==> src/rtl/safe_lock_pkg.sv <==
// Shared definitions for the safe-lock keypad front end: key codes,
// the 4x4 key map and the scanner / entry state encodings.
package safe_lock_pkg;

  localparam logic [3:0] KEY_A    = 4'hA;
  localparam logic [3:0] KEY_B    = 4'hB;
  localparam logic [3:0] KEY_C    = 4'hC;
  localparam logic [3:0] KEY_D    = 4'hD;
  localparam logic [3:0] KEY_STAR = 4'hE;
  localparam logic [3:0] KEY_HASH = 4'hF;

  typedef enum logic [1:0] {IDLE, CHECK, OPEN, LOCKOUT} entry_state_e;
  typedef enum logic [1:0] {SCAN, PRESS_DB, RELEASE_WAIT} scan_state_e;

  // Physical layout: r0 "1 2 3 A", r1 "4 5 6 B", r2 "7 8 9 C", r3 "* 0 # D".
  function automatic logic [3:0] key_map(input logic [1:0] r, input logic [1:0] c);
    logic [3:0] k;
    k = 4'h0;
    case ({r, c})
      4'h0: k = 4'h1;
      4'h1: k = 4'h2;
      4'h2: k = 4'h3;
      4'h3: k = KEY_A;
      4'h4: k = 4'h4;
      4'h5: k = 4'h5;
      4'h6: k = 4'h6;
      4'h7: k = KEY_B;
      4'h8: k = 4'h7;
      4'h9: k = 4'h8;
      4'hA: k = 4'h9;
      4'hB: k = KEY_C;
      4'hC: k = KEY_STAR;
      4'hD: k = 4'h0;
      4'hE: k = KEY_HASH;
      4'hF: k = KEY_D;
    endcase
    return k;
  endfunction

  function automatic logic [1:0] lowest_low_row(input logic [3:0] row);
    logic [1:0] r;
    if (!row[0])      r = 2'd0;
    else if (!row[1]) r = 2'd1;
    else if (!row[2]) r = 2'd2;
    else              r = 2'd3;
    return r;
  endfunction

  function automatic logic is_digit(input logic [3:0] k);
    return k <= 4'h9;
  endfunction

endpackage

==> src/rtl/keypad_scan.sv <==
// 4x4 matrix scanner with press/release debounce; emits one key_valid
// pulse per debounced press and holds the last key code.
module keypad_scan
  import safe_lock_pkg::*;
#(
  parameter int SCAN_CYCLES     = 1000,
  parameter int DEBOUNCE_CYCLES = 20000
) (
  input  logic       clk,
  input  logic       rst,
  output logic [3:0] col,
  input  logic [3:0] row,
  output logic       key_valid,
  output logic [3:0] key_code
);

  localparam int CNT_MAX = (SCAN_CYCLES > DEBOUNCE_CYCLES) ? SCAN_CYCLES : DEBOUNCE_CYCLES;
  localparam int CNT_W   = $clog2(CNT_MAX + 1);
  localparam logic [CNT_W-1:0] SCAN_LAST = CNT_W'(SCAN_CYCLES - 1);
  localparam logic [CNT_W-1:0] DB_LAST   = CNT_W'(DEBOUNCE_CYCLES - 1);

  scan_state_e      state_q, state_d;
  logic [1:0]       idx_q, idx_d;
  logic [1:0]       row_sel_q, row_sel_d;
  logic [3:0]       row_smp_q, row_smp_d;
  logic [CNT_W-1:0] cnt_q, cnt_d;
  logic [3:0]       col_q, col_d;
  logic             key_valid_q, key_valid_d;
  logic [3:0]       key_code_q, key_code_d;
  logic [3:0]       row_meta_q, row_s_q;

  // Rows come straight off the keypad; the two-flop delay is shorter than
  // any column dwell, so the dwell-end sample still belongs to this column.
  always_comb begin
    state_d     = state_q;
    idx_d       = idx_q;
    row_sel_d   = row_sel_q;
    row_smp_d   = row_smp_q;
    cnt_d       = cnt_q + 1'b1;
    key_valid_d = 1'b0;
    key_code_d  = key_code_q;
    unique case (state_q)
      SCAN: begin
        if (cnt_q == SCAN_LAST) begin
          cnt_d = '0;
          if (&row_s_q) begin
            idx_d = idx_q + 2'd1;
          end else begin
            state_d   = PRESS_DB;
            row_smp_d = row_s_q;
            row_sel_d = lowest_low_row(row_s_q);
          end
        end
      end
      PRESS_DB: begin
        if (row_s_q != row_smp_q) begin
          state_d = SCAN;
          cnt_d   = '0;
        end else if (cnt_q == DB_LAST) begin
          state_d     = RELEASE_WAIT;
          cnt_d       = '0;
          key_valid_d = 1'b1;
          key_code_d  = key_map(row_sel_q, idx_q);
        end
      end
      RELEASE_WAIT: begin
        if (!(&row_s_q)) begin
          cnt_d = '0;
        end else if (cnt_q == DB_LAST) begin
          state_d = SCAN;
          cnt_d   = '0;
          idx_d   = idx_q + 2'd1;
        end
      end
      default: begin
        state_d = SCAN;
        cnt_d   = '0;
      end
    endcase
    col_d = ~(4'b0001 << idx_d);
  end

  always_ff @(posedge clk or negedge rst) begin
    if (!rst) begin
      state_q     <= SCAN;
      idx_q       <= 2'd0;
      row_sel_q   <= 2'd0;
      row_smp_q   <= 4'hF;
      cnt_q       <= '0;
      col_q       <= 4'b1110;
      key_valid_q <= 1'b0;
      key_code_q  <= 4'h0;
      row_meta_q  <= 4'hF;
      row_s_q     <= 4'hF;
    end else begin
      state_q     <= state_d;
      idx_q       <= idx_d;
      row_sel_q   <= row_sel_d;
      row_smp_q   <= row_smp_d;
      cnt_q       <= cnt_d;
      col_q       <= col_d;
      key_valid_q <= key_valid_d;
      key_code_q  <= key_code_d;
      row_meta_q  <= row;
      row_s_q     <= row_meta_q;
    end
  end

  assign col       = col_q;
  assign key_valid = key_valid_q;
  assign key_code  = key_code_q;

endmodule

==> src/rtl/keypad_code_entry.sv <==
// Safe-lock code entry: buffers digits from the keypad scanner, checks the
// code on '#', and runs the open / lockout timers.
module keypad_code_entry
  import safe_lock_pkg::*;
#(
  parameter int NUM_DIGITS      = 4,
  parameter int SCAN_CYCLES     = 1000,
  parameter int DEBOUNCE_CYCLES = 20000,
  parameter int MAX_TRIES       = 3,
  parameter int OPEN_CYCLES     = 50000000,
  parameter int LOCKOUT_CYCLES  = 100000000
) (
  input  logic                    clk,
  input  logic                    rst,
  output logic [3:0]              col,
  input  logic [3:0]              row,
  input  logic [4*NUM_DIGITS-1:0] code_set,
  output logic                    key_valid,
  output logic [3:0]              key_code,
  output logic [3:0]              digit_cnt,
  output logic                    unlocked,
  output logic                    alarm,
  output logic [1:0]              fail_cnt
);

  localparam int BUF_W   = 4 * NUM_DIGITS;
  localparam int TMR_MAX = (OPEN_CYCLES > LOCKOUT_CYCLES) ? OPEN_CYCLES : LOCKOUT_CYCLES;
  localparam int TMR_W   = $clog2(TMR_MAX + 1);
  localparam logic [TMR_W-1:0] OPEN_LAST = TMR_W'(OPEN_CYCLES - 1);
  localparam logic [TMR_W-1:0] LOCK_LAST = TMR_W'(LOCKOUT_CYCLES - 1);
  localparam logic [3:0]       ND        = 4'(NUM_DIGITS);
  localparam logic [1:0]       TRIES     = 2'(MAX_TRIES);

  logic       kv;
  logic [3:0] kc;

  keypad_scan #(
    .SCAN_CYCLES    (SCAN_CYCLES),
    .DEBOUNCE_CYCLES(DEBOUNCE_CYCLES)
  ) u_scan (
    .clk      (clk),
    .rst      (rst),
    .col      (col),
    .row      (row),
    .key_valid(kv),
    .key_code (kc)
  );

  entry_state_e     state_q, state_d;
  logic [BUF_W-1:0] code_buf_q, code_buf_d;
  logic [3:0]       dcnt_q, dcnt_d;
  logic             unl_q, unl_d;
  logic             alarm_q, alarm_d;
  logic [1:0]       fail_q, fail_d;
  logic [TMR_W-1:0] tmr_q, tmr_d;
  logic [1:0]       fail_inc;
  logic             match;

  assign fail_inc = fail_q + 2'd1;
  assign match    = (dcnt_q == ND) && (code_buf_q == code_set);

  // The verdict is registered on the '#' cycle so unlocked/alarm appear the
  // very next cycle; CHECK then just routes on the registered result.
  always_comb begin
    state_d    = state_q;
    code_buf_d = code_buf_q;
    dcnt_d     = dcnt_q;
    unl_d      = unl_q;
    alarm_d    = alarm_q;
    fail_d     = fail_q;
    tmr_d      = '0;
    unique case (state_q)
      IDLE: begin
        if (kv) begin
          if (is_digit(kc)) begin
            if (dcnt_q < ND) begin
              code_buf_d = (code_buf_q << 4) | BUF_W'(kc);
              dcnt_d     = dcnt_q + 4'd1;
            end
          end else if (kc == KEY_STAR) begin
            code_buf_d = '0;
            dcnt_d     = '0;
          end else if (kc == KEY_HASH) begin
            state_d    = CHECK;
            code_buf_d = '0;
            dcnt_d     = '0;
            if (match) begin
              unl_d  = 1'b1;
              fail_d = '0;
            end else begin
              fail_d = fail_inc;
              if (fail_inc == TRIES) alarm_d = 1'b1;
            end
          end
        end
      end
      CHECK: begin
        if (unl_q)        state_d = OPEN;
        else if (alarm_q) state_d = LOCKOUT;
        else              state_d = IDLE;
      end
      OPEN: begin
        tmr_d = tmr_q + 1'b1;
        if ((kv && kc == KEY_STAR) || tmr_q == OPEN_LAST) begin
          state_d = IDLE;
          unl_d   = 1'b0;
        end
      end
      LOCKOUT: begin
        tmr_d = tmr_q + 1'b1;
        if (tmr_q == LOCK_LAST) begin
          state_d = IDLE;
          alarm_d = 1'b0;
          fail_d  = '0;
        end
      end
      default: state_d = IDLE;
    endcase
  end

  always_ff @(posedge clk or negedge rst) begin
    if (!rst) begin
      state_q    <= IDLE;
      code_buf_q <= '0;
      dcnt_q     <= '0;
      unl_q      <= 1'b0;
      alarm_q    <= 1'b0;
      fail_q     <= '0;
      tmr_q      <= '0;
    end else begin
      state_q    <= state_d;
      code_buf_q <= code_buf_d;
      dcnt_q     <= dcnt_d;
      unl_q      <= unl_d;
      alarm_q    <= alarm_d;
      fail_q     <= fail_d;
      tmr_q      <= tmr_d;
    end
  end

  assign key_valid = kv;
  assign key_code  = kc;
  assign digit_cnt = dcnt_q;
  assign unlocked  = unl_q;
  assign alarm     = alarm_q;
  assign fail_cnt  = fail_q;

endmodule

==> config.mk <==
export PLATFORM = asap7
export DESIGN_NAME = keypad_code_entry
export DESIGN_NICKNAME = d
export VERILOG_FILES = /design/src/rtl/safe_lock_pkg.sv /design/src/rtl/keypad_scan.sv /design/src/rtl/keypad_code_entry.sv
export SDC_FILE = /design/constraint.sdc
export NUM_CORES = 1
export LEC_CHECK = 0
export ABC_AREA = 0
export BUFFER_PORTS_ARGS = -buffer_cell BUFx2_ASAP7_75t_R
export CORE_UTILIZATION = 65
export CORNER = TC
export CTS_CLUSTER_DIAMETER = 5
export DETAILED_ROUTE_END_ITERATION = 6
export PLACE_DENSITY = 0.84
export SYNTH_ARGS = -nofsm -noshare
export SYNTH_HDL_FRONTEND = slang
export SYNTH_SLANG_ARGS = --single-unit
==> constraint.sdc <==
# times in ps, capacitances in fF
create_clock -name clk -period 800 [get_ports clk]
set_input_delay 120 -clock clk [delete_from_list [all_inputs] [get_ports clk]]
set_output_delay 120 -clock clk [all_outputs]
set_load 2 [all_outputs]
## Word-level counts from Yosys, hierarchy flattened

Memory sizes are Yosys's and may differ from the RTL's. A register that Yosys moved wholly into a read port is not among the register bits.
Cells that the tools add are included.

- Register bits after elaboration: 91
- ROM bits: 64
- Input bits: 22
- Memories kept: 1

Memory list:

| memory | words | width | rd ports | clocked after Yosys merged registers in | wr ports | line | text |
|---|---|---|---|---|---|---|---|
| (no name shown) | 16 | 4 | 1 | 1 | 0 | safe_lock_pkg.sv:19 | `case ({r, c})` |

- Add/sub/neg operators: 5
- Order comparisons: 2
- Equality and inequality tests: 30
- Shift operators: 1
- Multiplexer cells: 62
- Bitwise logic cells: 4
- Reductions and logical operators: 19

Operators with widths:

| kind | number |
|---|---|
| 16-bit 2-to-1 mux | 4 |
| 15-bit 2-to-1 mux | 4 |
| 2-bit 2-to-1 mux | 25 |
| 15-bit one-hot mux with 3 select lines | 1 |
| 27-bit by 1-bit adder with 27-bit output (second input constant) | 1 |
| 27-bit by 26-bit == test with 1-bit output (second input constant) | 1 |
| 27-bit == test (second input constant) | 1 |
| 27-bit 2-to-1 mux | 1 |
| 2-bit != test (second input constant) | 9 |
| 1-bit 2-to-1 mux | 17 |
| 16-bit == test | 1 |
| 4-bit 2-to-1 mux | 4 |
| 16-bit by 4-bit bitwise OR with 16-bit output | 1 |
| 15-bit by 1-bit adder with 15-bit output (second input constant) | 1 |
| 15-bit by 10-bit == test with 1-bit output (second input constant) | 1 |
| 15-bit == test (second input constant) | 1 |
| 6-bit AND reduction | 2 |
| 2-bit by 1-bit != test with 1-bit output (second input constant) | 5 |
| 2-bit == test (second input constant) | 4 |
| 4-bit == test (second input constant) | 2 |
| 2-bit one-hot mux with 2 select lines | 2 |
| 2-bit one-hot mux with 4 select lines | 1 |
| 4-bit AND reduction | 2 |
| 8-bit AND reduction | 1 |
| 23 further kinds | 31 |

## Depth between registers and ports, before layout

Gate-level depths: netlist (run 1).

- Word-level depth: 9
- Depth in mapped cells: 8

## By module

From an unflattened synthesis (run 1), not the netlist that was laid out.

- Cells, all modules: 493
- Area, all modules: 75.204 sq um

Modules (own cells, without submodules):

| module | times used | cells an instance | area an instance (sq um) |
|---|---|---|---|
| keypad_code_entry | 1 | 290 | 43.521 |
| keypad_scan | 1 | 203 | 31.682 |

## Worst setup path after synthesis (run 1)

OpenSTA, ideal clock, no wires.

- Kind: register -> register
- Start: register u_scan.cnt_q[1]
- End: register u_scan.col_q[3] (netlist: u_scan.col[3])
- Setup time: 28.6 ps
- Arrival time: 313.7 ps
- Required time: 771.4 ps
- Path slack: 457.7 ps
- Cell stages (with the launch flop): 7
- Path buffers: 1
- Clock period less this slack: 342.3 ps
- Cell sequence: DFFASRHQNx1 > OR5x1 > BUFx6f > OR4x1 > OA33x2 > OR3x1 > NAND3x1

- Word-level cells in the longest chain between the ends: 6

Ends and longest elaborated chain:

| item | line | text |
|---|---|---|
| start: declaration | keypad_scan.sv:26 | `logic [CNT_W-1:0] cnt_q, cnt_d;` |
| start signal: assignment | keypad_scan.sv:100 | `cnt_q <= cnt_d;` |
| 15-bit == test | keypad_scan.sv:69 | `end else if (cnt_q == DB_LAST) begin` |
| 2-bit 2-to-1 mux | keypad_scan.sv:69 |  |
| 2-bit 2-to-1 mux | keypad_scan.sv:67 | `if (!(&row_s_q)) begin` |
| 2-bit one-hot mux with 2 select lines (*) | keypad_scan.sv:42 | `unique case (state_q)` |
| 1-bit by 2-bit left shift with 4-bit output (*) | keypad_scan.sv:80 | `col_d = ~(4'b0001 << idx_d);` |
| 4-bit NOT (*) | keypad_scan.sv:80 |  |
| net u_scan.col_d[3] | keypad_scan.sv:27 | `logic [3:0] col_q, col_d;` |
| end signal: assignment | keypad_scan.sv:101 | `col_q <= col_d;` |
| end: declaration | keypad_scan.sv:27 |  |

The timed path passes the listed nets; every way through them passes the cells marked *.
A chain may end at the register's enable or synchronous reset.

## Final worst setup path (run 1)

- Start: register u_scan.cnt_q[0]
- End: register u_scan.col_q[3] (netlist: u_scan.col[3])

The elaborated chain is that of the path after synthesis.

==> impl_results.md, run 1 <==
* Async SR Flop Fraction at 1.00
* FILL cells at 612
* Die area at 169 µm²
* Yosys reg bits at 95
* Via Count at 5290
* Hold-fix buffers at CTS at 0
* Largest family of logic cells by synthesized area: simple AND/OR/NAND/NOR gates
* Footprint of the multi-input gates at 38.3 µm²
* Initial Util at 0.665
* Register area share after synthesis at 0.457
* Reg2reg start: u_scan.cnt_q[0]
* Min-delay src: u_scan.row_meta_q[3]
* Final setup vio count at 0
* Worst-path clk slew at 28 ps
* Die W at 13.0 µm
* GRT Util Overall at 0.0969
* Crit path launch type: flip-flop
* I/O Buffers at 38
* XOR/XNOR Fraction of Synth Area at 0.0509
* Hpwl dp at 971 µm
* Most used DFF post-synth: DFFASRHQNx1
* Non-filler cells in the finished layout at 731
* Crit path kind: flip-flop to flip-flop
* Skew-Pair Late Insertion Delay at 66 ps
* Initial detailed-routing violation count at 80
* Cell with the most instances after synthesis: DFFASRHQNx1
* Wire per inst at 1.78 µm
* Routed wire length at 1.30 mm
* CP endpoint kind: flip-flop
* Clock Skews at 5.11 ps
* Synthesized area per cell at 0.148 µm²
* Setup Buffers After CTS at 0
* Post-Route Setup TNS at 0 ps
* Max Slew Vio Count at 0
* CTS tree: built
* # DRC at 0
* Area share of the largest cell type after synthesis at 0.457
* Class of the worst hold path: flip-flop to flip-flop
* Slew @ Worst Pin at 217 ps
* Max VDD drop at 1.47 mV
* Largest fanout on the critical path at 8
* Total CTS buffers at 9
* Overall power at 173 µW
* FF-to-FF path depth at 5
* CP arrival at 412 ps
* First-pass GRT wire length at 2.15 mm
* Hold endpoint: u_scan.row_s_q[3]
* Cell variety after synth at 33
* Mapped cell area at 78.7 µm²
* Post-cts resize count at 0
* Area contributors post-synth: DFFASRHQNx1 46%, OR3x1 5.2%, OAI21x1 5.2%
* Simple-Gate Fraction of Synth Area at 0.251
* CTS root buffer: BUFx4
* Hold Path Stages at 1
* Gr ovfl total at 0
* Clk buf depth at 2
* Core ar. at 118 µm²
* IO Count at 39
* Critical Path RT at 846 ps
* Area growth syn-to-layout at 11.4%
* Sequential standard cell area at 36.0 µm²
* Final Cycle Share at 0.458
* RSZ-0062 raised after global routing: no
* Largest net degree at the start of global routing at 58
* ANT cells at 0
* H-tree lvl count at 3
* Share of cells above drive strength 1 at 0.250
* Fmax at 2730 MHz
* Synth area leader: DFFASRHQNx1
* Reg-to-reg slack, setup at 434 ps
* Pwr dens at 1970 mW/mm²
* Compound-gate portion of the synthesized area at 0.184
* Vias per cell at 7.24
* Status: finished clean
* Antenna Nets Post-Route at 0
* Final Core Density at 0.741
* Post-synthesis adder-cell area fraction at 0
* Static leakage at 0.0630 µW
* TritonCTS Sinks at 95
* Placed Cells at 715
* Max-Cap Viols at 0
* Vias in the first global route at 4833
* Synth Instances at 531
* Most frequent cells after synthesis: 95 x DFFASRHQNx1, 49 x INVx1, 47 x OR3x1, 43 x NAND2x1, 35 x OAI21x1
* Gpl congestion at 0.536
* Reg2reg end: u_scan.col[3]
* Fin crit period at 366 ps
* Row cnt at 40
* Die height at 13.0 µm
* Synth warn at 1
* Slew margin rel. at 0.321
* Pre-antenna DRT Iters at 4
* Final hold viol count at 0
* Post-layout nets at 668
-- stage by stage --
stage / hold slack (ps) / area [µm²] / setup slack, ps
final: 44.0 / 87.7 / 434
after global routing: 45.3 / 87.7 / 425
after detailed placement: 46.9 / 85.8 / 436
after global placement: 46.9 / 85.8 / 442
after CTS: 45.6 / 87.7 / 437
after floorplan: 46.6 / 82.8 / 458
-- routing by layer --
layer  wire length, µm  up-vias  track usage
M3                 686      289        0.205
M1                   -     2006            -
M6                   0        0            0
M2                 464     2956        0.220
M5                  42        0       0.0341
M4                 109       39       0.0160
M7                   0        -            0
-- how the worst max path moves through the flow --
stage	startpoint	to	slack, ps	cells past startpoint
after CTS	u_scan.cnt_q[0]	u_scan.col[3]	437	5
after floorplan	u_scan.cnt_q[1]	u_scan.col[3]	458	6
final	u_scan.cnt_q[0]	u_scan.col[3]	434	5
after global placement	u_scan.cnt_q[0]	u_scan.col[3]	442	5
after global routing	u_scan.cnt_q[0]	u_scan.col[3]	425	5
after detailed placement	u_scan.cnt_q[0]	u_scan.col[3]	436	5
-- cells in the final DEF (no fill, tap or decap), types with 5 or more instances in the layout --
cell         synthesis  routed
OAI21x1             35      35
AND4x1              10      10
XNOR2x2              8       8
AND3x1              25      25
AOI21x1             10      10
OR4x1               23      23
BUFx4                0       9
AO21x1              19      19
NOR2x1              10      10
NOR3x1               5       5
NAND2x1             43      43
OR5x1               10      10
TIEHIx1              1      95
BUFx2               27      38
XOR2x2              17      17
INVx1               49      49
OR3x1               47      47
OR2x2               14      14
OA21x2              26      26
OA211x2             19      19
DFFASRHQNx1         95      95
AND2x2              14      14
-- critical path: stages, from the launching register on --
cell and delay (ps):
DFFASRHQNx1 87, OR5x1 78, OR4x1 63, OA33x2 55
OR3x1 40, NAND3x1 22
-- power by group --
part,switching (µW),internal (µW)
clock network,48.8,29.5
registers,0.466,81.6
logic,8.44,3.86
total,57.7,115
-- kinds of logic (layout without fill, tap and decap cells) --
group | Yosys count | count (layout)
XOR/XNOR | 25 | 25
flip-flops | 95 | 95
other | 1 | 95
AO/OA/AOI/OAI | 124 | 124
buffers and inverters | 78 | 104
AND/OR/NAND/NOR | 208 | 208
-- final cells by class --
| type | count | area share |
|---|---|---|
| clock inverters | 5 | 0.00815 |
| tie cells | 95 | 0.0474 |
| repair buffers | 39 | 0.0328 |
| inverters | 49 | 0.0244 |
| well taps | 80 | 0.0266 |
| flip-flops and latches | 95 | 0.411 |
| multi-input cells | 357 | 0.437 |
| clock buffers | 11 | 0.0133 |
-- sequential cells by signal, indices dropped and copies added (netlist names) --
signal             cells
tmr_q                 27
code_buf_q            16
u_scan.cnt_q          15
digit_cnt              4
u_scan.col             4
u_scan.key_code        4
u_scan.row_meta_q      4
u_scan.row_s_q         4
u_scan.row_smp_q       4
fail_cnt               2
state_q                2
u_scan.idx_q           2
u_scan.row_sel_q       2
u_scan.state_q         2
alarm                  1
u_scan.key_valid       1
unlocked               1
No activity file was read; power rests on OpenSTA's default activity.
==> run 2, diff against run 1 <==
- ABC_AREA: 0 -> 1
- CORE_UTILIZATION: 65 -> 61
- PLACE_DENSITY: 0.84 -> 0.8
- clock period: 800 -> 380 ps (I/O delays scaled with it)
==> run 2 against run 1 <==
Effect of this change:
- wire length rose by 4.5%
- final area rose by 8.9%
- critical endpoint is now u_scan.cnt_q[7]
- register-to-register slack got worse by 370 ps
==> impl_results.md, run 2 <==
* Area growth syn-to-layout at 13.5%
* Die height at 13.7 µm (+5.7%)
* Share of cells above drive strength 1 at 0.232 (-0.0180)
* Setup Buffers After CTS at 0 (unchanged)
* Row cnt at 43 (+7.5%)
* Class of the worst hold path: input port to async pin
* RSZ-0062 raised after global routing: no
* I/O Buffers at 38 (unchanged)
* H-tree lvl count at 3 (unchanged)
* CP arrival at 364 ps (-48 ps)
* Overall power at 392 µW (+130%)
* Total CTS buffers at 9 (unchanged)
* CP endpoint kind: flip-flop
* Clock Skews at 4.90 ps (-0.210 ps)
* Vias per cell at 6.47 (-11%)
* Mapped cell area at 84.1 µm² (+6.8%)
* M3 WL post-DR at 718 µm (+4.7%)
* Area contributors post-synth: DFFASRHQNx1 43%, NAND2x1 7.4%, INVx1 5.4%
* Async SR Flop Fraction at 1.00 (unchanged)
* Slew @ Worst Pin at 171 ps (-46.0 ps)
* Static leakage at 0.0692 µW (+9.8%)
* Clk buf depth at 2 (unchanged)
* Core ar. at 135 µm² (+14%)
* Hpwl dp at 1.05 mm (+8.4%)
* Biggest regs: tmr_q x27, code_buf_q x16, u_scan.cnt_q x15
* Final Core Density at 0.705 (-0.0353)
* Final setup vio count at 0 (unchanged)
* Max VDD drop at 2.78 mV (+88%)
* Max-Cap Viols at 0 (unchanged)
* FILL cells at 710 (+16%)
* Crit path launch type: flip-flop
* Most frequent cells in the layout: 104 x INVx1, 95 x DFFASRHQNx1, 95 x TIEHIx1
* Gpl congestion at 0.537 (+0.19%)
* Worst-path clk slew at 27 ps (about the same)
* DRT M2 WL at 494 µm (+6.5%)
* Die W at 13.7 µm (+5.7%)
* Register area share after synthesis at 0.428 (-0.0293)
* Pre-antenna DRT Iters at 4 (unchanged)
* Slew margin rel. at 0.465 (+0.144)
* Fmax at 3180 MHz (+17%)
* Cell variety after synth at 35 (+6.1%)
* Yosys reg bits at 95 (unchanged)
* ANT cells at 0 (unchanged)
* Synthesized area per cell at 0.139 µm² (-6.1%)
* Synth warn at 1 (unchanged)
* Vias in the first global route at 5160 (+6.8%)
* TritonCTS Sinks at 95 (unchanged)
* Fin crit period at 314 ps (-52.2 ps)
* Gr ovfl total at 0 (unchanged)
* Largest net degree at the start of global routing at 41 (-29%)
* Initial Util at 0.621 (-0.0439)
* Cell with the most instances after synthesis: INVx1
* M4 wire length at 111 µm (+1.8%)
* Antenna Nets Post-Route at 0 (unchanged)
* Crit path kind: flip-flop to flip-flop
* Pwr dens at 4110 mW/mm² (+110%)
* Routed wire length at 1.36 mm (+4.5%)
* Initial detailed-routing violation count at 141 (+76%)
* Critical Path RT at 430 ps (-416 ps)
* Non-filler cells in the finished layout at 839 (+15%)
* # DRC at 0 (unchanged)
* IO Count at 39 (unchanged)
* CTS root buffer: BUFx4
* Max Slew Vio Count at 0 (unchanged)
* Status: finished clean
* Max reg flops at 27 (unchanged)
* Most used DFF post-synth: DFFASRHQNx1
* Post-Route Setup TNS at 0 ps (unchanged)
* Most common cell after layout, fill and taps aside: INVx1
* Synth Instances at 604 (+14%)
* CTS tree: built
* Via Count at 5430 (+2.6%)
* First-pass GRT wire length at 2.31 mm (+7.8%)
* Post-layout nets at 770 (+15%)
* Most frequent cells after synthesis: 104 x INVx1, 95 x DFFASRHQNx1, 71 x NAND2x1, 52 x NOR2x1, 37 x AND3x1
* Synth area leader: DFFASRHQNx1
* Wire per inst at 1.62 µm (-9.0%)
* Final Cycle Share at 0.826 (+0.369)
* Die area at 189 µm² (+12%)
* Area share of the largest cell type after synthesis at 0.428 (-0.0293)
* Most flops, register: tmr_q
* Largest fanout on the critical path at 11 (+3)
* Placed Cells at 815 (+14%)
* Final hold viol count at 0 (unchanged)
* GRT Util Overall at 0.0916 (-0.00528)
* Skew-Pair Late Insertion Delay at 66 ps (about the same)
[run 2: cell families after synthesis]
family | share of synthesized area
simple gates | 0.325
other cells | 0.000520
flops | 0.428
buf+inv | 0.0676
compound gates | 0.133
xor+xnor | 0.0458
[run 2: power breakdown]
group          leakage (µW)  switching [µW]  internal [µW]
combinational        0.0523            18.8           9.60
clock               0.00252            99.6           88.3
sequential           0.0143           0.887            175
[run 2: worst max-delay path, stage by stage, from the launching register on]
cell,delay [ps]
DFFASRHQNx1,79
NOR2x2,32
NAND3x2,33
NOR3x1,27
NAND2x1,26
AOI21x1,24
NAND2x2,38
AND3x4,36
[run 2: final cells by class]
type	count	area, µm²	share of cell area
sequential	95	36.0	0.377
tap	86	2.51	0.0263
clock buffer	13	1.71	0.0179
clock inverter	3	0.248	0.00260
multi-input combinational	389	42.4	0.444
timing repair buffer	49	3.63	0.0380
inverter	109	4.87	0.0510
tie	95	4.16	0.0435
[run 2: per-stage QoR]
stage               cell area [µm²]  hold WS, ps  worst slack (ps)
CTS                            95.2         2.76              64.8
detailed placement             93.0         47.4              68.7
global route                   95.5        0.595              52.7
floorplan                      88.2         30.3              91.3
finish                         95.5         5.39              65.9
global placement               93.0         46.9              75.0
[run 2: repair_timing]
item                                   4_1_cts  5_1_grt
gates resized for setup                      0        0
hold buffers                                 4        4
endpoints found under the hold margin        4        4
[run 2: worst paths after layout]
kind / cells after the start / from / endpoint / slack [ps]
worst max-delay path: 7 / u_scan.cnt_q[0] / u_scan.cnt_q[7] / 66
worst min-delay path: 1 / rst / code_buf_q[6] / 5
worst max register to register: 7 / u_scan.cnt_q[0] / u_scan.cnt_q[7] / 66
worst min register to register: 1 / u_scan.row_meta_q[2] / u_scan.row_s_q[2] / 46
max in group asynchronous: 2 / rst / tmr_q[5] / 260
min in group clk: 3 / row[0] / u_scan.row_meta_q[0] / 23
[run 2: per-layer routing]
metal / GRT usage / share of wire / vias up
M7: 0 / 0 / -
M6: 0 / 0 / 0
M5: 0.0269 / 0.026 / 0
M4: 0.0189 / 0.082 / 34
M3: 0.198 / 0.53 / 273
M2: 0.202 / 0.36 / 3002
M1: - / - / 2121
==> run 3, diff against run 2 <==
- clock period: 380 -> 310 ps (I/O delays scaled with it)
==> run 3 against run 2 <==
Effect of this change:
- critical path depth unchanged
- register-to-register slack worse by 59 ps
- clock skew down 0.49 ps
- sequential power increased by 22%
- worst setup slack worse by 59 ps
- sequential share of layout area down 0.45 points
- critical endpoint is now u_scan.cnt_q[10]
==> impl_results.md, run 3 (same netlist as run 2, synthesis figures left out) <==
* Status: finished clean
* Biggest regs: tmr_q x27, code_buf_q x16, u_scan.cnt_q x15
* Max VDD drop at 3.05 mV (+10%)
* Vias per cell at 6.40 (-1.2%)
* PnR worst setup slack at 6.72 ps (-59.2 ps)
* Worst-path clk slew at 27 ps (about the same)
* TritonCTS Sinks at 95 (unchanged)
* Non-filler cells in the finished layout at 853 (+1.7%)
* Critical Path RT at 359 ps (-71 ps)
* Slowest CP cell: DFFASRHQNx1
* Clk buf depth at 2 (unchanged)
* Static leakage at 0.0716 µW (+3.5%)
* M3 WL post-DR at 727 µm (+1.3%)
* Placed Cells at 824 (+1.1%)
* Max reg flops at 27 (unchanged)
* Vias in the first global route at 5182 (+0.43%)
* Final hold viol count at 0 (unchanged)
* GRT Util Overall at 0.0914 (-0.000188)
* Wire per inst at 1.60 µm (-1.2%)
* Pre-antenna DRT Iters at 2 (-2)
* Most common cell after layout, fill and taps aside: INVx1
* Peak per-stage delay on the critical path at 72 ps (-7 ps)
* Antenna Nets Post-Route at 0 (unchanged)
* Clock Skews at 4.41 ps (-0.492 ps)
* Fin crit period at 303 ps (-10.8 ps)
* Area growth syn-to-layout at 14.9%
* CTS root buffer: BUFx4
* Slew @ Worst Pin at 135 ps (-35.9 ps)
* Hpwl dp at 1.07 mm (+1.9%)
* Overall power at 464 µW (+18%)
* Crit path kind: flip-flop to flip-flop
* H-tree lvl count at 3 (unchanged)
* Most frequent cells in the layout: 104 x INVx1, 95 x DFFASRHQNx1, 95 x TIEHIx1
* Die area at 189 µm² (unchanged)
* Max-Cap Viols at 0 (unchanged)
* Crit path launch type: flip-flop
* Final Cycle Share at 0.978 (+0.152)
* Gr ovfl total at 0 (unchanged)
* Uppermost layer routed: M5
* Row cnt at 43 (unchanged)
* Gpl congestion at 0.537 (unchanged)
* DRT M2 WL at 508 µm (+2.8%)
* Post-layout nets at 784 (+1.8%)
* Slew margin rel. at 0.577 (+0.112)
* Largest fanout on the critical path at 6 (-5)
* CP endpoint kind: flip-flop
* Share of cells above drive strength 1 at 0.246 (+0.0140)
* ANT cells at 0 (unchanged)
* CP cell instances: NOR2x2 -> NAND3x2 -> NOR3x1 -> NAND2x1 -> AOI21x1 -> NAND2x2 -> AND3x4
* Class of the worst hold path: input port to async pin
* CTS tree: built
* Skew-Pair Late Insertion Delay at 65 ps (about the same)
* Core ar. at 135 µm² (unchanged)
* Total CTS buffers at 9 (unchanged)
* I/O Buffers at 38 (unchanged)
* Die W at 13.7 µm (unchanged)
* Setup Slack @ Placement at 5.29 ps (-63.4 ps)
* Final setup vio count at 0 (unchanged)
* IO Count at 39 (unchanged)
* CP arrival at 353 ps (-12 ps)
* Reg2reg start: u_scan.cnt_q[0]
* First-pass GRT wire length at 2.31 mm (about the same)
* Via Count at 5457 (+0.50%)
* M4 wire length at 101 µm (-9.0%)
* Most flops, register: tmr_q
* Fmax at 3300 MHz (+3.6%)
* Initial Util at 0.621 (unchanged)
* Max Slew Vio Count at 0 (unchanged)
* Hold WS at 2.57 ps (-2.82 ps)
* Initial detailed-routing violation count at 81 (-43%)
* Largest net degree at the start of global routing at 35 (-15%)
* Routed wire length at 1.37 mm (+0.44%)
* Die height at 13.7 µm (unchanged)
* # DRC at 0 (unchanged)
* Critical path launch point: u_scan.cnt_q[0]
* Pwr dens at 4800 mW/mm² (+17%)
[run 3: through the flow]
step | TNS [ps] | cell area (µm²) | util
final | 0 | 96.7 | 0.714
after global routing | -8.26 | 96.7 | 0.714
after detailed placement | 0 | 93.8 | 0.693
after global placement | 0 | 93.8 | 0.693
after CTS | 0 | 96.3 | 0.711
after floorplan | 0 | 88.2 | -
[run 3: area by class of cell]
cell class | count | area [µm²]
clock buffers | 12 | 1.44
clock inverters | 4 | 0.335
fillers | 712 | 38.8
inverters | 109 | 4.87
multi-input cells | 390 | 42.5
flip-flops and latches | 95 | 36.0
well taps | 86 | 2.51
tie cells | 95 | 4.16
repair buffers | 62 | 4.81
[run 3: worst paths after layout]
kind	cells after the start	slack [ps]	end
worst max-delay path	7	7	u_scan.cnt_q[10]
worst min register to register	1	43	u_scan.row_s_q[3]
max in group asynchronous	3	208	tmr_q[11]
min in group clk	3	12	u_scan.row_meta_q[2]
worst max register to register	7	7	u_scan.cnt_q[10]
worst min-delay path	2	3	code_buf_q[6]
[run 3: what timing repair did]
action,in CTS,in global routing
hold buffers,9,0
endpoints found under the setup margin,2,11
setup buffers,0,3
resized for setup,0,1
pin swaps,1,1
endpoints found under the hold margin,20,0
gates cloned,1,0
[run 3: power by group]
part / internal [µW] / switching [µW] / leakage (µW)
sequential: 214 / 1.10 / 0.0143
clock: 90.9 / 122 / 0.00217
combinational: 12.4 / 23.3 / 0.0551
[run 3: layer usage]
metal  GRT usage  vias up
M7             0        -
M2         0.203     3030
M4        0.0173       30
M3         0.200      247
M5        0.0232        0
M1             -     2150
M6             0        0
[run 3: worst max-delay path: cells and delay by family, from the launching register on]
kind            cells  cell delay [ps]
compound gates      1               31
flops               1               72
simple gates        6              181
